===== src/rtl/capture_tracker_if.sv =====
// Bundles the game-side signals of capture_tracker.
//   master : game FSM / random source side (drives i_*, observes o_*)
//   slave  : capture_tracker side (observes i_*, drives o_*)
// Signals:
//   i_restart       synchronous clear of all tracker state
//   i_refresh       one-cycle strobe: commit pending capture, latch new target
//   i_random        random value sampled on i_refresh
//   i_capture       capture request, qualified by i_refresh
//   o_capture       bitmap of captured slots
//   o_count         population count of o_capture
//   o_target        latched target slot index
//   o_target_valid  latched target is below N_SLOTS
//   o_new / o_dup   one-cycle result pulses of a capture
//   o_all           every slot captured (level)
interface capture_tracker_if #(
  parameter int unsigned N_SLOTS = 7,
  parameter int unsigned IDX_W   = 3
);
  localparam int unsigned CNT_W = $clog2(N_SLOTS + 1);

  logic               i_restart;
  logic               i_refresh;
  logic [IDX_W-1:0]   i_random;
  logic               i_capture;
  logic [N_SLOTS-1:0] o_capture;
  logic [CNT_W-1:0]   o_count;
  logic [IDX_W:0]     o_target;
  logic               o_target_valid;
  logic               o_new;
  logic               o_dup;
  logic               o_all;

  modport master (
    output i_restart, i_refresh, i_random, i_capture,
    input  o_capture, o_count, o_target, o_target_valid, o_new, o_dup, o_all
  );

  modport slave (
    input  i_restart, i_refresh, i_random, i_capture,
    output o_capture, o_count, o_target, o_target_valid, o_new, o_dup, o_all
  );
endinterface


===== src/rtl/capture_tracker.sv =====
// Collection tracker: keeps an N_SLOTS-wide bitmap of captured slots, latches a random
// target on every refresh and commits a capture against the target latched at the
// previous refresh. Reports new/duplicate pulses, a capture count and an all-captured
// terminal state.
// Ports:
//   i_clk    system clock, all state on rising edge
//   i_rst_n  synchronous active-low reset
//   bus      capture_tracker_if.slave (restart/refresh/random/capture in, status out)
module capture_tracker #(
  parameter int unsigned N_SLOTS  = 7,
  parameter int unsigned IDX_W    = 3,
  parameter int unsigned SLOT_OFS = 0
) (
  input logic               i_clk,
  input logic               i_rst_n,
  capture_tracker_if.slave  bus
);
  localparam int unsigned CNT_W = $clog2(N_SLOTS + 1);

  typedef enum logic [1:0] {StIdle, StArmed, StDone} state_e;

  state_e             state_q, state_d;
  logic [N_SLOTS-1:0] capture_q, capture_d;
  logic [CNT_W-1:0]   count_q, count_d;
  logic [IDX_W:0]     target_q, target_d;
  logic               target_valid_q, target_valid_d;
  logic               new_q, new_d;
  logic               dup_q, dup_d;

  logic [IDX_W:0]     target_sum;
  logic               target_ok;
  logic [N_SLOTS-1:0] slot_mask;
  logic               slot_hit;

  // One extra bit keeps the offset sum from wrapping; out-of-range sums are flagged invalid.
  assign target_sum = {1'b0, bus.i_random} + (IDX_W + 1)'(SLOT_OFS);
  assign target_ok  = 32'(target_sum) < N_SLOTS;

  // Mask of the previously latched target; only consulted when that target was valid.
  assign slot_mask = {{(N_SLOTS - 1){1'b0}}, 1'b1} << target_q;
  assign slot_hit  = |(capture_q & slot_mask);

  always_comb begin
    state_d        = state_q;
    capture_d      = capture_q;
    count_d        = count_q;
    target_d       = target_q;
    target_valid_d = target_valid_q;
    new_d          = 1'b0;
    dup_d          = 1'b0;

    if (bus.i_restart) begin
      state_d        = StIdle;
      capture_d      = '0;
      count_d        = '0;
      target_d       = '0;
      target_valid_d = 1'b0;
    end else if (bus.i_refresh) begin
      unique case (state_q)
        StIdle: begin
          target_d       = target_sum;
          target_valid_d = target_ok;
          state_d        = StArmed;
        end
        StArmed: begin
          target_d       = target_sum;
          target_valid_d = target_ok;
          if (bus.i_capture && target_valid_q) begin
            if (slot_hit) begin
              dup_d = 1'b1;
            end else begin
              capture_d = capture_q | slot_mask;
              count_d   = count_q + CNT_W'(1);
              new_d     = 1'b1;
              if (count_q == CNT_W'(N_SLOTS - 1)) begin
                state_d = StDone;
              end
            end
          end
        end
        StDone: begin
          // Terminal: everything held until reset or restart.
        end
        default: state_d = StIdle;
      endcase
    end
  end

  always_ff @(posedge i_clk) begin
    if (!i_rst_n) begin
      state_q        <= StIdle;
      capture_q      <= '0;
      count_q        <= '0;
      target_q       <= '0;
      target_valid_q <= 1'b0;
      new_q          <= 1'b0;
      dup_q          <= 1'b0;
    end else begin
      state_q        <= state_d;
      capture_q      <= capture_d;
      count_q        <= count_d;
      target_q       <= target_d;
      target_valid_q <= target_valid_d;
      new_q          <= new_d;
      dup_q          <= dup_d;
    end
  end

  assign bus.o_capture      = capture_q;
  assign bus.o_count        = count_q;
  assign bus.o_target       = target_q;
  assign bus.o_target_valid = target_valid_q;
  assign bus.o_new          = new_q;
  assign bus.o_dup          = dup_q;
  assign bus.o_all          = (state_q == StDone);
endmodule


===== src/flat_wrapper.sv =====
// flat-port wrapper written by rule: the top's interface ports become plain ports
module capture_tracker_flat 
#(
  parameter int unsigned N_SLOTS  = 7,
  parameter int unsigned IDX_W    = 3,
  parameter int unsigned SLOT_OFS = 0
)
  (i_clk, i_rst_n, bus_i_restart, bus_i_refresh, bus_i_random, bus_i_capture, bus_o_capture, bus_o_count, bus_o_target, bus_o_target_valid, bus_o_new, bus_o_dup, bus_o_all);
  capture_tracker_if #(.N_SLOTS(N_SLOTS), .IDX_W(IDX_W)) bus_i ();
  input logic i_clk;
  input logic i_rst_n;
  input wire logic [$bits(bus_i.i_restart)-1:0] bus_i_restart;
  input wire logic [$bits(bus_i.i_refresh)-1:0] bus_i_refresh;
  input wire logic [$bits(bus_i.i_random)-1:0] bus_i_random;
  input wire logic [$bits(bus_i.i_capture)-1:0] bus_i_capture;
  output wire logic [$bits(bus_i.o_capture)-1:0] bus_o_capture;
  output wire logic [$bits(bus_i.o_count)-1:0] bus_o_count;
  output wire logic [$bits(bus_i.o_target)-1:0] bus_o_target;
  output wire logic [$bits(bus_i.o_target_valid)-1:0] bus_o_target_valid;
  output wire logic [$bits(bus_i.o_new)-1:0] bus_o_new;
  output wire logic [$bits(bus_i.o_dup)-1:0] bus_o_dup;
  output wire logic [$bits(bus_i.o_all)-1:0] bus_o_all;
  assign bus_i.i_restart = bus_i_restart;
  assign bus_i.i_refresh = bus_i_refresh;
  assign bus_i.i_random = bus_i_random;
  assign bus_i.i_capture = bus_i_capture;
  assign bus_o_capture = bus_i.o_capture;
  assign bus_o_count = bus_i.o_count;
  assign bus_o_target = bus_i.o_target;
  assign bus_o_target_valid = bus_i.o_target_valid;
  assign bus_o_new = bus_i.o_new;
  assign bus_o_dup = bus_i.o_dup;
  assign bus_o_all = bus_i.o_all;
  capture_tracker #(.N_SLOTS(N_SLOTS), .IDX_W(IDX_W), .SLOT_OFS(SLOT_OFS)) u_core (.i_clk(i_clk), .i_rst_n(i_rst_n), .bus(bus_i));
endmodule

===== config.mk =====
export PLATFORM = ihp-sg13g2
export DESIGN_NAME = capture_tracker_flat
export DESIGN_NICKNAME = d
export VERILOG_FILES = /design/src/rtl/capture_tracker_if.sv /design/src/rtl/capture_tracker.sv /design/src/flat_wrapper.sv
export SDC_FILE = /design/constraint.sdc
export NUM_CORES = 1
export LEC_CHECK = 0
export BUFFER_PORTS_ARGS = -buffer_cell sg13g2_buf_1
export CORE_AREA = 20 20 83 86
export CTS_CLUSTER_DIAMETER = 200
export DETAILED_ROUTE_END_ITERATION = 8
export DIE_AREA = 0 0 103 106
export PLACE_DENSITY = 0.7
export SLEW_MARGIN = 20
export SYNTH_ARGS = -nofsm -noshare
export SYNTH_HDL_FRONTEND = slang
export SYNTH_SLANG_ARGS = --single-unit

===== constraint.sdc =====
create_clock -name i_clk -period 1.9 [get_ports i_clk]
set_clock_uncertainty 0.05 [all_clocks]
set_input_delay 0 -clock i_clk [delete_from_list [all_inputs] [get_ports i_clk]]
set_output_delay 0 -clock i_clk [all_outputs]
set_load 0.01 [all_outputs]

==> results.rst, run 1 <==
.. list-table::
   :header-rows: 1

   * - Metric
     - Value
   * - Net count, final
     - about 170
   * - Global-route usage over all layers
     - between 4 and 5%
   * - Setup Total Neg Slack
     - 0 ns
   * - Die outline area
     - roughly 11,000 µm²
   * - I/O Pins
     - 26
   * - Number of synthesis warnings
     - 1
   * - GRT overflow
     - 0
   * - Layout area overhead
     - 22.6%
   * - VDD IR max
     - ~3.9 mV
   * - Most repeated library cell on the critical path
     - sg13g2_mux2_1
   * - Clock tree root driver cell
     - sg13g2_buf_2
   * - Data arrival time at the worst-slack endpoint
     - 1.54 ns
   * - Final weighted congestion of routability-driven global placement
     - 0.495
   * - Largest net degree at the start of global routing
     - 9
   * - CTS clock-pin slew for the worst setup and hold paths
     - around 0.060 ns
   * - Simple-gate area share of the yosys netlist
     - around 30%
   * - Maximum single-stage delay on the critical path
     - ~0.46 ns
   * - Cells after synthesis
     - 108
   * - Final cycle utilization of the critical path
     - between 70% and 80%
   * - ANT cells
     - 0
   * - Fraction of layout instances using a drive strength above 1
     - 3.11%
   * - Pwr Density
     - roughly 320 nW/µm²
   * - Cells along the critical path
     - mux2_1, a22oi_1, nand4_1, mux2_1
   * - Post-detailed-route DRC marker count
     - 0
   * - Post-synthesis mux area share
     - 6.17%
   * - Clock tree sinks
     - 18
   * - DR vias
     - between 800 and 900
   * - Die height
     - between 100 and 150 µm
   * - Complex-gate fraction of the synthesized area
     - 7.30%
   * - Post-synthesis instance area
     - 1770 µm²
   * - Fraction of synthesized cell area in xor and xnor cells
     - 0%
   * - First-iteration detailed-routing DRC count
     - 70
   * - Crit-path slowest cell
     - sg13g2_nand4_1
   * - Total wire length after detailed routing
     - 3.30 mm
   * - Number of core rows
     - 16
   * - Pins over their fanout limit
     - 0
   * - Starting density of the core
     - approximately 47%
   * - Critical setup path kind
     - flip-flop to flip-flop
   * - Worst Slack Setup Final
     - 0.385 ns
   * - Number of max-slew violations in the final report
     - 0
   * - Worst min path class
     - input pin to flip-flop
   * - Length of the first detailed-routing pass in iterations
     - 5
   * - Transition time at the pin with the least slew margin
     - roughly 0.46 ns
   * - # Max-Cap Violations
     - 0
   * - Mean Syn Cell Area
     - between 15 and 20 µm²
   * - Tmin final
     - about 1.5 ns
   * - Static leakage
     - roughly 110 nW
   * - Placed wire-length estimate
     - 2.53 mm
   * - Number of global-route vias before repair
     - roughly 850
   * - Part of the Yosys area used for sequential elements
     - 49.9%
   * - Chip Width
     - between 100 and 150 µm
   * - Antenna violations before repair
     - 0
   * - Final worst hold slack
     - 0.0175 ns
   * - Endpoints failing hold
     - 0
   * - RSZ-0062 raised after global routing
     - no
   * - Kind of end point of the critical path
     - flip-flop
   * - Number of endpoints failing setup at the final stage
     - 0
   * - Final Instance Count excl. Fillers
     - 161
   * - Number of nets with antenna violations after routing
     - 0
   * - Outcome
     - finished clean
   * - Highest-count cells in the layout ignoring fill and taps
     - 29 x sg13g2_buf_1, 18 x sg13g2_dfrbpq_1, 18 x sg13g2_tiehi
   * - Count of state elements after synthesis
     - 18
   * - Post-route total power
     - slightly below 0.0007 W
   * - CTS-repair resized insts
     - 0
   * - Achievable clock frequency
     - about 660 MHz
   * - Later-pin clock latency in the skew report
     - roughly 0.19 ns
   * - Required time worst endpoint
     - just under 2 ns
   * - Relative slew slack
     - approximately four fifths
   * - Number of tapcells
     - 0
   * - Buffer levels on the longest clock path
     - 2
   * - Fillers
     - between 200 and 250
   * - Number of CTS-inserted buffers
     - 5
   * - Post-placement worst setup slack
     - ~0.37 ns
   * - Number of placed cells counting well taps
     - approximately 150
   * - CTS tree
     - built
   * - CP max FO
     - 8
   * - Port buffer count
     - 24
   * - Most common library cell in the layout ignoring fill and taps
     - sg13g2_buf_1
   * - Largest family of logic cells by synthesized area
     - simple AND/OR/NAND/NOR gates
   * - H-tree depth
     - 2
   * - Number of distinct standard cells referenced by the synthesized netlist
     - 25
   * - Core footprint
     - ~3800 µm²
   * - Setup crit start kind
     - flip-flop
   * - Global-route wire length before repair
     - 5.44 mm
   * - Detail-routed net length per standard cell
     - 20.5 µm
   * - Number of vias per cell
     - around 5.2
synthesized netlist by cell type:
cell	instances	area, µm²
sg13g2_a21oi_1	3	27.2
sg13g2_a22oi_1	1	10.8
sg13g2_and2_1	2	18.1
sg13g2_and3_1	1	12.7
sg13g2_and4_1	1	14.5
sg13g2_buf_1	4	29.0
sg13g2_buf_16	1	45.4
sg13g2_buf_4	1	14.5
sg13g2_dfrbpq_1	18	882
sg13g2_inv_1	3	16.3
sg13g2_mux2_1	6	109
sg13g2_nand2_1	17	123
sg13g2_nand2b_1	3	27.2
sg13g2_nand3_1	7	63.5
sg13g2_nand3b_1	2	25.4
sg13g2_nand4_1	7	76.2
sg13g2_nor2_1	8	58.1
sg13g2_nor2b_1	6	54.4
sg13g2_nor3_1	2	18.1
sg13g2_nor4_1	1	10.9
sg13g2_o21ai_1	10	90.7
sg13g2_or2_1	1	9.07
sg13g2_or4_1	1	14.5
sg13g2_tiehi	1	7.26
sg13g2_tielo	1	7.26
repair_timing:
| item | in CTS | in global routing |
|---|---|---|
| setup buffers | 0 | 0 |
| hold endpoints to repair | 3 | 0 |
| hold buffers | 6 | 0 |
area by class of cell:
cell class              instances  area (µm²)  area share, %
flip-flops and latches         18         882           40.7
tie cells                      19         138           6.37
multi-input cells              79         764           35.3
repair buffers                 35         308           14.2
clock inverters                 2        10.9          0.503
inverters                       3        16.3          0.754
clock buffers                   5        45.4           2.10
layer usage:
metal	GRT usage, %	routed length (µm)	up-vias
Metal5	0	0	-
Metal4	0	36	0
Metal3	6.55	1380	10
Metal2	13.0	1880	358
Metal1	-	-	470
state kept, by name, indices dropped and copies added, names as in the netlist:
name,cells
u_core.bus.o_capture,7
u_core.bus.o_count,3
u_core.bus.o_dup,1
u_core.bus.o_new,1
u_core.bus.o_target,3
u_core.bus.o_target_valid,1
u_core.state_q,2
logic make-up (layout without fill, tap and decap cells):
family | Yosys count | count (layout)
muxes | 6 | 6
DFF | 18 | 18
other | 2 | 19
buffers and inverters | 9 | 45
and+or+nand+nor | 59 | 59
AOI/OAI and AO/OA | 14 | 14
final timing paths:
check / to / from / slack [ns] / depth (start not counted)
worst max register to register: u_core.bus.o_count[0]$_SDFFE_PP0P_ / u_core.bus.o_target[1]$_SDFFE_PP0P_ / 0.39 / 4
worst max-delay path: u_core.bus.o_count[0]$_SDFFE_PP0P_ / u_core.bus.o_target[1]$_SDFFE_PP0P_ / 0.39 / 4
worst min register to register: u_core.bus.o_capture[3]$_SDFFE_PP0P_ / u_core.bus.o_capture[3]$_SDFFE_PP0P_ / 0.25 / 2
worst min-delay path: u_core.state_q[0]$_SDFFE_PP0P_ / bus_i_refresh / 0.02 / 3
critical path, delay by kind of cell (launching register included):
kind / cells / cell delay (ns)
and+or+nand+nor: 1 / 0.46
DFF: 1 / 0.27
muxes: 2 / 0.41
AOI/OAI and AO/OA: 1 / 0.20
where the power goes:
| part | total, W | switching, W | internal [W] |
|---|---|---|---|
| Sequential | 0.000516 | 0.00000266 | 0.000514 |
| Combinational | 0.0000374 | 0.0000217 | 0.0000157 |
| Clock | 0.000139 | 0.0000838 | 0.0000554 |
| Total | 0.000693 | 0.000108 | 0.000585 |
stage by stage:
stage / utilization [%] / instance area (µm²)
floorplan: - / 1890
detailed placement: 53.3 / 2010
global route: 57.4 / 2160
global placement: 53.3 / 2010
finish: 57.4 / 2160
CTS: 57.4 / 2160
No activity file was read; power rests on OpenSTA's default activity.
==> run 2, diff against run 1 <==
- ABC_AREA: unset -> 1
- PLACE_DENSITY: 0.7 -> 0.73
- clock period: 1.9 -> 1.2 ns (I/O delays scaled with it)
==> results.rst, run 2 <==
.. list-table::
   :header-rows: 1

   * - Metric
     - Value
   * - Number of nets with antenna violations after routing
     - 0 (unchanged)
   * - Core footprint
     - 3770 µm² (unchanged)
   * - Data arrival time at the worst-slack endpoint
     - 1.17 ns (-0.37 ns)
   * - Starting density of the core
     - 47.5% (+0.77 points)
   * - Die outline area
     - 10,900 µm² (unchanged)
   * - Achievable clock frequency
     - just under 900 MHz
   * - Total wire length after detailed routing
     - 3.84 mm (+16%)
   * - Highest-count cells in the layout ignoring fill and taps
     - 30 x sg13g2_buf_1, 22 x sg13g2_nand3_1, 19 x sg13g2_inv_1
   * - Share of Yosys cell area claimed by the top area cell type
     - 49.1% (-0.81 points)
   * - Critical register-to-register path startpoint
     - u_core.bus.o_target[2]$_SDFFE_PP0P_
   * - CTS tree
     - built
   * - Part of the Yosys area used for sequential elements
     - 49.1% (-0.81 points)
   * - RSZ-0062 raised after global routing
     - no
   * - Worst Slack Setup Final
     - 0.0594 ns (-0.326 ns)
   * - Later-pin clock latency in the skew report
     - 0.20 ns (about the same)
   * - Final cycle utilization of the critical path
     - 95.1%
   * - Hold path start
     - i_rst_n
   * - Kind of end point of the critical path
     - flip-flop
   * - Placed Instance Area
     - 2090 µm² (+4.1%)
   * - I/O Pins
     - 26 (unchanged)
   * - Cells after synthesis
     - 125 (+16%)
   * - CTS clock-pin slew for the worst setup and hold paths
     - 0.05 ns (about the same)
   * - Post-detailed-route DRC marker count
     - 0 (unchanged)
   * - Fraction of layout instances using a drive strength above 1
     - 12.8% (+9.7 points)
   * - Length of the first detailed-routing pass in iterations
     - 4 (-1)
   * - Post-placement worst setup slack
     - -0.0266 ns (-0.399 ns)
   * - Setup crit start kind
     - input pin
   * - Setup Total Neg Slack
     - 0 ns (unchanged)
   * - VDD IR max
     - 3.01 mV (-23%)
   * - # Max-Cap Violations
     - 0 (unchanged)
   * - Number of synthesis warnings
     - 1 (unchanged)
   * - Leading area contributor after synthesis
     - sg13g2_dfrbpq_1
   * - Global-route usage over all layers
     - 5.21% (+0.57 points)
   * - Port buffer count
     - 24 (unchanged)
   * - First-iteration detailed-routing DRC count
     - 86 (+23%)
   * - Worst setup path startpoint
     - bus_i_refresh
   * - Number of tapcells
     - 0 (unchanged)
   * - Chip Width
     - 103 µm (unchanged)
   * - H-tree depth
     - 2 (unchanged)
   * - Net count, final
     - 195 (+15%)
   * - Worst min path class
     - input pin to flip-flop
   * - Number of CTS-inserted buffers
     - 5 (unchanged)
   * - Required time worst endpoint
     - 1.23 ns (-0.70 ns)
   * - CP max FO
     - 6 (-2)
   * - Final worst hold slack
     - 0.0214 ns (+0.00387 ns)
   * - Post-layout utilization of the core
     - 61.5% (+4.1 points)
   * - Final weighted congestion of routability-driven global placement
     - 0.505 (+2.1%)
   * - Pwr Density
     - 480 nW/µm² (+50%)
   * - Biggest area contributors in the synthesized netlist
     - sg13g2_dfrbpq_1 49%, sg13g2_nand3_1 11%, sg13g2_a21oi_1 6.6%
   * - Post-Layout Inst Area
     - 2320 µm² (+7.2%)
   * - Clock tree sinks
     - 18 (unchanged)
   * - Number of endpoints failing setup at the final stage
     - 0 (unchanged)
   * - GRT overflow
     - 0 (unchanged)
   * - Pins over their fanout limit
     - 0 (unchanged)
   * - Buffer levels on the longest clock path
     - 2 (unchanged)
   * - Endpoints failing hold
     - 0 (unchanged)
   * - Clock tree root driver cell
     - sg13g2_buf_2
   * - Largest net degree at the start of global routing
     - 9 (unchanged)
   * - Transition time at the pin with the least slew margin
     - 0.177 ns (-0.285 ns)
   * - Tmin final
     - 1.14 ns
   * - Static leakage
     - 99.5 nW (-6.0%)
   * - Most instantiated flip-flop cell in the synthesis netlist
     - sg13g2_dfrbpq_1
   * - Number of vias per cell
     - 5.60 (+7.7%)
   * - Relative slew slack
     - 92.9% (+11 points)
   * - Die height
     - 106 µm (unchanged)
   * - Count of state elements after synthesis
     - 18 (unchanged)
   * - DR vias
     - 1,048 (+25%)
   * - Number of global-route vias before repair
     - 1,010 (+19%)
   * - Largest register FFs
     - 7 (unchanged)
   * - Outcome
     - finished clean
   * - Most common library cell in the layout ignoring fill and taps
     - sg13g2_buf_1
   * - Number of core rows
     - 16 (unchanged)
   * - Placed wire-length estimate
     - 2.89 mm (+14%)
   * - Antenna violations before repair
     - 0 (unchanged)
   * - ANT cells
     - 0 (unchanged)
   * - Number of max-slew violations in the final report
     - 0 (unchanged)
   * - Detail-routed net length per standard cell
     - 20.5 µm (+0.18%)
   * - Cell with the most instances after synthesis
     - sg13g2_nand3_1
   * - Number of distinct standard cells referenced by the synthesized netlist
     - 21 (-16%)
   * - Mean Syn Cell Area
     - 14.4 µm² (-12%)
   * - Global-route wire length before repair
     - 6.06 mm (+12%)
   * - Critical setup path kind
     - input pin to flip-flop
   * - Layout area overhead
     - 29.3%
   * - Most frequent cells after synthesis
     - 22 x sg13g2_nand3_1, 18 x sg13g2_dfrbpq_1, 18 x sg13g2_inv_1, 15 x sg13g2_nand2_1, 13 x sg13g2_a21oi_1
   * - Post-synthesis instance area
     - 1790 µm² (+1.6%)
## run 2: changes by cell type in the layout (fill, tap and decap cells not counted), moves of 3 or more
| cell | previous run | this run |
|---|---|---|
| sg13g2_nand3_1 | 7 | 22 |
| sg13g2_inv_1 | 5 | 19 |
| sg13g2_a21oi_1 | 3 | 12 |
| sg13g2_mux2_1 | 6 | 0 |
| sg13g2_o21ai_1 | 10 | 4 |
| sg13g2_buf_2 | 5 | 10 |
| sg13g2_nor2_2 | 0 | 5 |
| sg13g2_nand4_1 | 7 | 3 |
| sg13g2_dfrbpq_1 | 18 | 15 |
| sg13g2_dfrbpq_2 | 0 | 3 |
| sg13g2_nand2_1 | 17 | 14 |
| sg13g2_nor2b_1 | 6 | 3 |
## run 2: kinds of logic after synthesis
logic type	after synthesis	share of synthesized area [%]
AO/OA/AOI/OAI	17	8.59
flip-flops	18	49.1
other	2	0.809
AND/OR/NAND/NOR	64	30.9
buffers and inverters	22	8.90
XOR/XNOR	2	1.62
## run 2: final timing paths
check,slack [ns],depth (start not counted),endpoint
worst max-delay path,0.06,7,u_core.bus.o_target[2]$_SDFFE_PP0P_
worst max register to register,0.06,9,u_core.bus.o_count[2]$_SDFFE_PP0P_
worst min-delay path,0.02,4,u_core.bus.o_target_valid$_SDFFE_PP0P_
worst min register to register,0.27,2,u_core.bus.o_capture[1]$_SDFFE_PP0P_
## run 2: through the flow
stage | power, W | cells
2_1_floorplan | 0.000868 | 142
3_3_place_gp | 0.000881 | 170
3_5_place_dp | 0.000882 | 170
4_1_cts | 0.00112 | 185
5_1_grt | 0.00116 | 187
6_report | 0.00111 | 187
## run 2: worst max-delay path, stage by stage
cell and delay, ns:
sg13g2_dlygate4sd3_1 0.36, sg13g2_buf_1 0.09, sg13g2_nand2_2 0.05, sg13g2_buf_1 0.13, sg13g2_o21ai_1 0.08, sg13g2_dlygate4sd3_1 0.39, sg13g2_a21oi_1 0.06
## run 2: report_power, final
part	internal (W)	total (W)	switching, W
registers	0.000816	0.000822	0.00000637
logic	0.0000283	0.0000658	0.0000375
clock network	0.0000878	0.000227	0.000139
total	0.000932	0.00111	0.000183
## run 2: metal layers
metal | wire (µm) | vias to the layer above | global-route usage (%) | share of wire (%)
Metal5 | 36 | - | 0 | 0.94
Metal4 | 148 | 8 | 0 | 3.9
Metal3 | 1670 | 56 | 7.90 | 43
Metal2 | 1990 | 460 | 13.8 | 52
Metal1 | - | 524 | - | -
## run 2: repair_timing
action,in CTS,in global routing
hold buffers,7,0
endpoints found under the setup margin,3,9
setup buffers,1,2
pin swaps,0,3
resized for setup,2,9
hold endpoints to repair,8,0
## run 2: cell type report
class	count	area, µm²
Fill cell	211	1450
Clock buffer	5	45.4
Multi-Input combinational cell	83	762
Tie cell	19	138
Clock inverter	2	10.9
Timing Repair Buffer	42	377
Sequential cell	18	887
Inverter	18	99.8
==> run 3, diff against run 2 <==
- ABC_AREA: 1 -> unset
- GPL_TIMING_DRIVEN: unset -> 0
==> results.rst, run 3 (synthesis results as in run 1) <==
.. list-table::
   :header-rows: 1

   * - Metric
     - Value
   * - Outcome
     - complete, but fails checks
   * - Violations in the final reports
     - setup timing
   * - Number of endpoints failing setup at the final stage
     - 2 (+2)
   * - Endpoints failing hold
     - 0 (unchanged)
   * - Largest register FFs
     - 7 (unchanged)
   * - Detailed-routed wire length on Metal3
     - 1.40 mm (-16%)
   * - Net count, final
     - 184 (-5.6%)
   * - I/O Pins
     - 26 (unchanged)
   * - Internal power contribution
     - 0.000929 W (-0.31%)
   * - Later-pin clock latency in the skew report
     - 0.19 ns (about the same)
   * - VDD IR max
     - 4.08 mV (+36%)
   * - Fraction of layout instances using a drive strength above 1
     - 7.39% (-5.4 points)
   * - Required time worst endpoint
     - 1.23 ns (about the same)
   * - Die outline area
     - 10,900 µm² (unchanged)
   * - Largest net degree at the start of global routing
     - 9 (unchanged)
   * - First-iteration detailed-routing DRC count
     - 66 (-23%)
   * - WL Metal4
     - 28 µm (-81%)
   * - Buffer levels on the longest clock path
     - 2 (unchanged)
   * - Clock tree sinks
     - 18 (unchanged)
   * - Chip Width
     - 103 µm (unchanged)
   * - Starting density of the core
     - 46.8% (-0.77 points)
   * - Final cycle utilization of the critical path
     - 101% (+6.2 points)
   * - CP max FO
     - 8 (+2)
   * - Final worst hold slack
     - 0.0206 ns (-0.000731 ns)
   * - H-tree depth
     - 2 (unchanged)
   * - Final weighted congestion of routability-driven global placement
     - 0.512 (+1.3%)
   * - RSZ-0062 raised after global routing
     - yes
   * - CTS clock-pin slew for the worst setup and hold paths
     - 0.06 ns (about the same)
   * - DR vias
     - 900 (-14%)
   * - Pwr Density
     - 482 nW/µm² (+0.39%)
   * - Net switching component of the power
     - 0.000173 W (-5.6%)
   * - Detail-routed net length per standard cell
     - 19.9 µm (-3.3%)
   * - Routed length on Metal2
     - 2.07 mm (+4.0%)
   * - ANT cells
     - 0 (unchanged)
   * - Transition time at the pin with the least slew margin
     - 0.238 ns (+0.0607 ns)
   * - Length of the first detailed-routing pass in iterations
     - 4 (unchanged)
   * - Critical setup path kind
     - flip-flop to flip-flop
   * - Core footprint
     - 3770 µm² (unchanged)
   * - Total wire length after detailed routing
     - 3.50 mm (-9.0%)
   * - Hold path start
     - bus_i_refresh
   * - Static leakage
     - 99.3 nW (-0.26%)
   * - Placed wire-length estimate
     - 2.58 mm (-11%)
   * - Layout area overhead
     - 29.4% (about the same)
   * - Number of core rows
     - 16 (unchanged)
   * - Sequential share of power
     - 74.3% (+0.6 points)
   * - Most common library cell in the layout ignoring fill and taps
     - sg13g2_buf_1
   * - Post-detailed-route DRC marker count
     - 0 (unchanged)
   * - Setup crit start kind
     - flip-flop
   * - Sw Ratio
     - 15.7% (-0.74 points)
   * - Relative contribution of the clock network to total power
     - 19.9% (-0.5 points)
   * - Kind of end point of the critical path
     - flip-flop
   * - Number of CTS-inserted buffers
     - 5 (unchanged)
   * - Tmin final
     - 1.22 ns (+0.0749 ns)
   * - Number of tapcells
     - 0 (unchanged)
   * - CTS tree
     - built
   * - Pins over their fanout limit
     - 0 (unchanged)
   * - Global-route usage over all layers
     - 4.79% (-0.42 points)
   * - Global-route wire length before repair
     - 5.61 mm (-7.5%)
   * - Achievable clock frequency
     - 823 MHz (-6.2%)
   * - Worst setup path startpoint
     - u_core.bus.o_target[1]$_SDFFE_PP0P_
   * - GRT overflow
     - 0 (unchanged)
   * - Highest-count cells in the layout ignoring fill and taps
     - 42 x sg13g2_buf_1, 18 x sg13g2_tiehi, 17 x sg13g2_nand2_1, 17 x sg13g2_dfrbpq_1, 10 x sg13g2_o21ai_1
   * - Number of global-route vias before repair
     - 913 (-9.6%)
   * - # Max-Cap Violations
     - 0 (unchanged)
   * - Number of vias per cell
     - 5.11 (-8.8%)
   * - Data arrival time at the worst-slack endpoint
     - 1.24 ns (+0.07 ns)
   * - Post-placement worst setup slack
     - -0.287 ns (-0.261 ns)
   * - Number of max-slew violations in the final report
     - 0 (unchanged)
   * - Worst min path class
     - input pin to flip-flop
   * - Worst Slack Setup Final
     - -0.0155 ns (-0.0749 ns)
   * - Clock tree root driver cell
     - sg13g2_buf_2
   * - Antenna violations before repair
     - 0 (unchanged)
   * - Port buffer count
     - 24 (unchanged)
   * - Comb pwr share
     - 5.9% (about the same)
   * - Die height
     - 106 µm (unchanged)
   * - Number of nets with antenna violations after routing
     - 0 (unchanged)
   * - Relative slew slack
     - 90.5% (-2.4 points)
   * - Critical register-to-register path startpoint
     - u_core.bus.o_target[1]$_SDFFE_PP0P_
[run 3: power groups by stage]
stage | Sequential (W) | Combinational, W | Clock, W
6_report | 0.000818 | 0.0000649 | 0.000219
5_1_grt | 0.000816 | 0.0000725 | 0.000248
4_1_cts | 0.000817 | 0.0000613 | 0.000225
3_5_place_dp | 0.000831 | 0.0000571 | 0
3_3_place_gp | 0.000832 | 0.0000514 | 0
2_1_floorplan | 0.000832 | 0.0000357 | 0
[run 3: path summary, 6_finish.rpt]
kind	endpoint	slack [ns]	cells after the start
hold / removal	u_core.state_q[0]$_SDFFE_PP0P_	0.02	3
hold reg to reg	u_core.bus.o_capture[2]$_SDFFE_PP0P_	0.25	2
setup reg to reg	u_core.bus.o_count[0]$_SDFFE_PP0P_	-0.02	6
setup / recovery	u_core.bus.o_count[0]$_SDFFE_PP0P_	-0.02	6
[run 3: metrics by stage]
| step | util, % | instances | total power (W) | area [µm²] | TNS [ns] |
|---|---|---|---|---|---|
| floorplan | - | 125 | 0.000867 | 1890 | 0 |
| global placement | 54.7 | 149 | 0.000883 | 2060 | -0.110 |
| detailed placement | 55.6 | 154 | 0.000888 | 2100 | -3.06 |
| CTS | 59.3 | 171 | 0.00110 | 2240 | 0 |
| global route | 60.5 | 176 | 0.00114 | 2280 | -0.518 |
| finish | 60.5 | 176 | 0.00110 | 2280 | -0.0228 |
[run 3: critical path, stage by stage (launching register included)]
cell and delay (ns):
sg13g2_dfrbpq_2 0.22, sg13g2_buf_8 0.09, sg13g2_mux2_1 0.16, sg13g2_a22oi_1 0.16, sg13g2_nand4_1 0.16, sg13g2_buf_4 0.13
sg13g2_mux2_1 0.13
[run 3: final cells by class]
cell class                      instances  area [µm²]
Buffer                                  5        43.5
Clock buffer                            5        45.4
Clock inverter                          2        10.9
Fill cell                             224        1490
Inverter                                3        16.3
Multi-Input combinational cell         79         771
Sequential cell                        18         884
Tie cell                               19         138
Timing Repair Buffer                   45         376
[run 3: metal layers]
| metal | vias up | global-route usage [%] | part of all wire [%] |
|---|---|---|---|
| Metal5 | - | 0 | 0 |
| Metal4 | 0 | 0 | 0.80 |
| Metal3 | 8 | 6.62 | 40 |
| Metal2 | 389 | 13.6 | 59 |
| Metal1 | 503 | - | - |
[run 3: repair_timing]
item / CTS / global route
gates cloned: 0 / 0
setup buffers: 8 / 5
hold buffers: 3 / 0
endpoints found under the hold margin: 3 / 0
endpoints found under the setup margin: 14 / 14
pin swaps: 5 / 15
gates resized for setup: 4 / 4
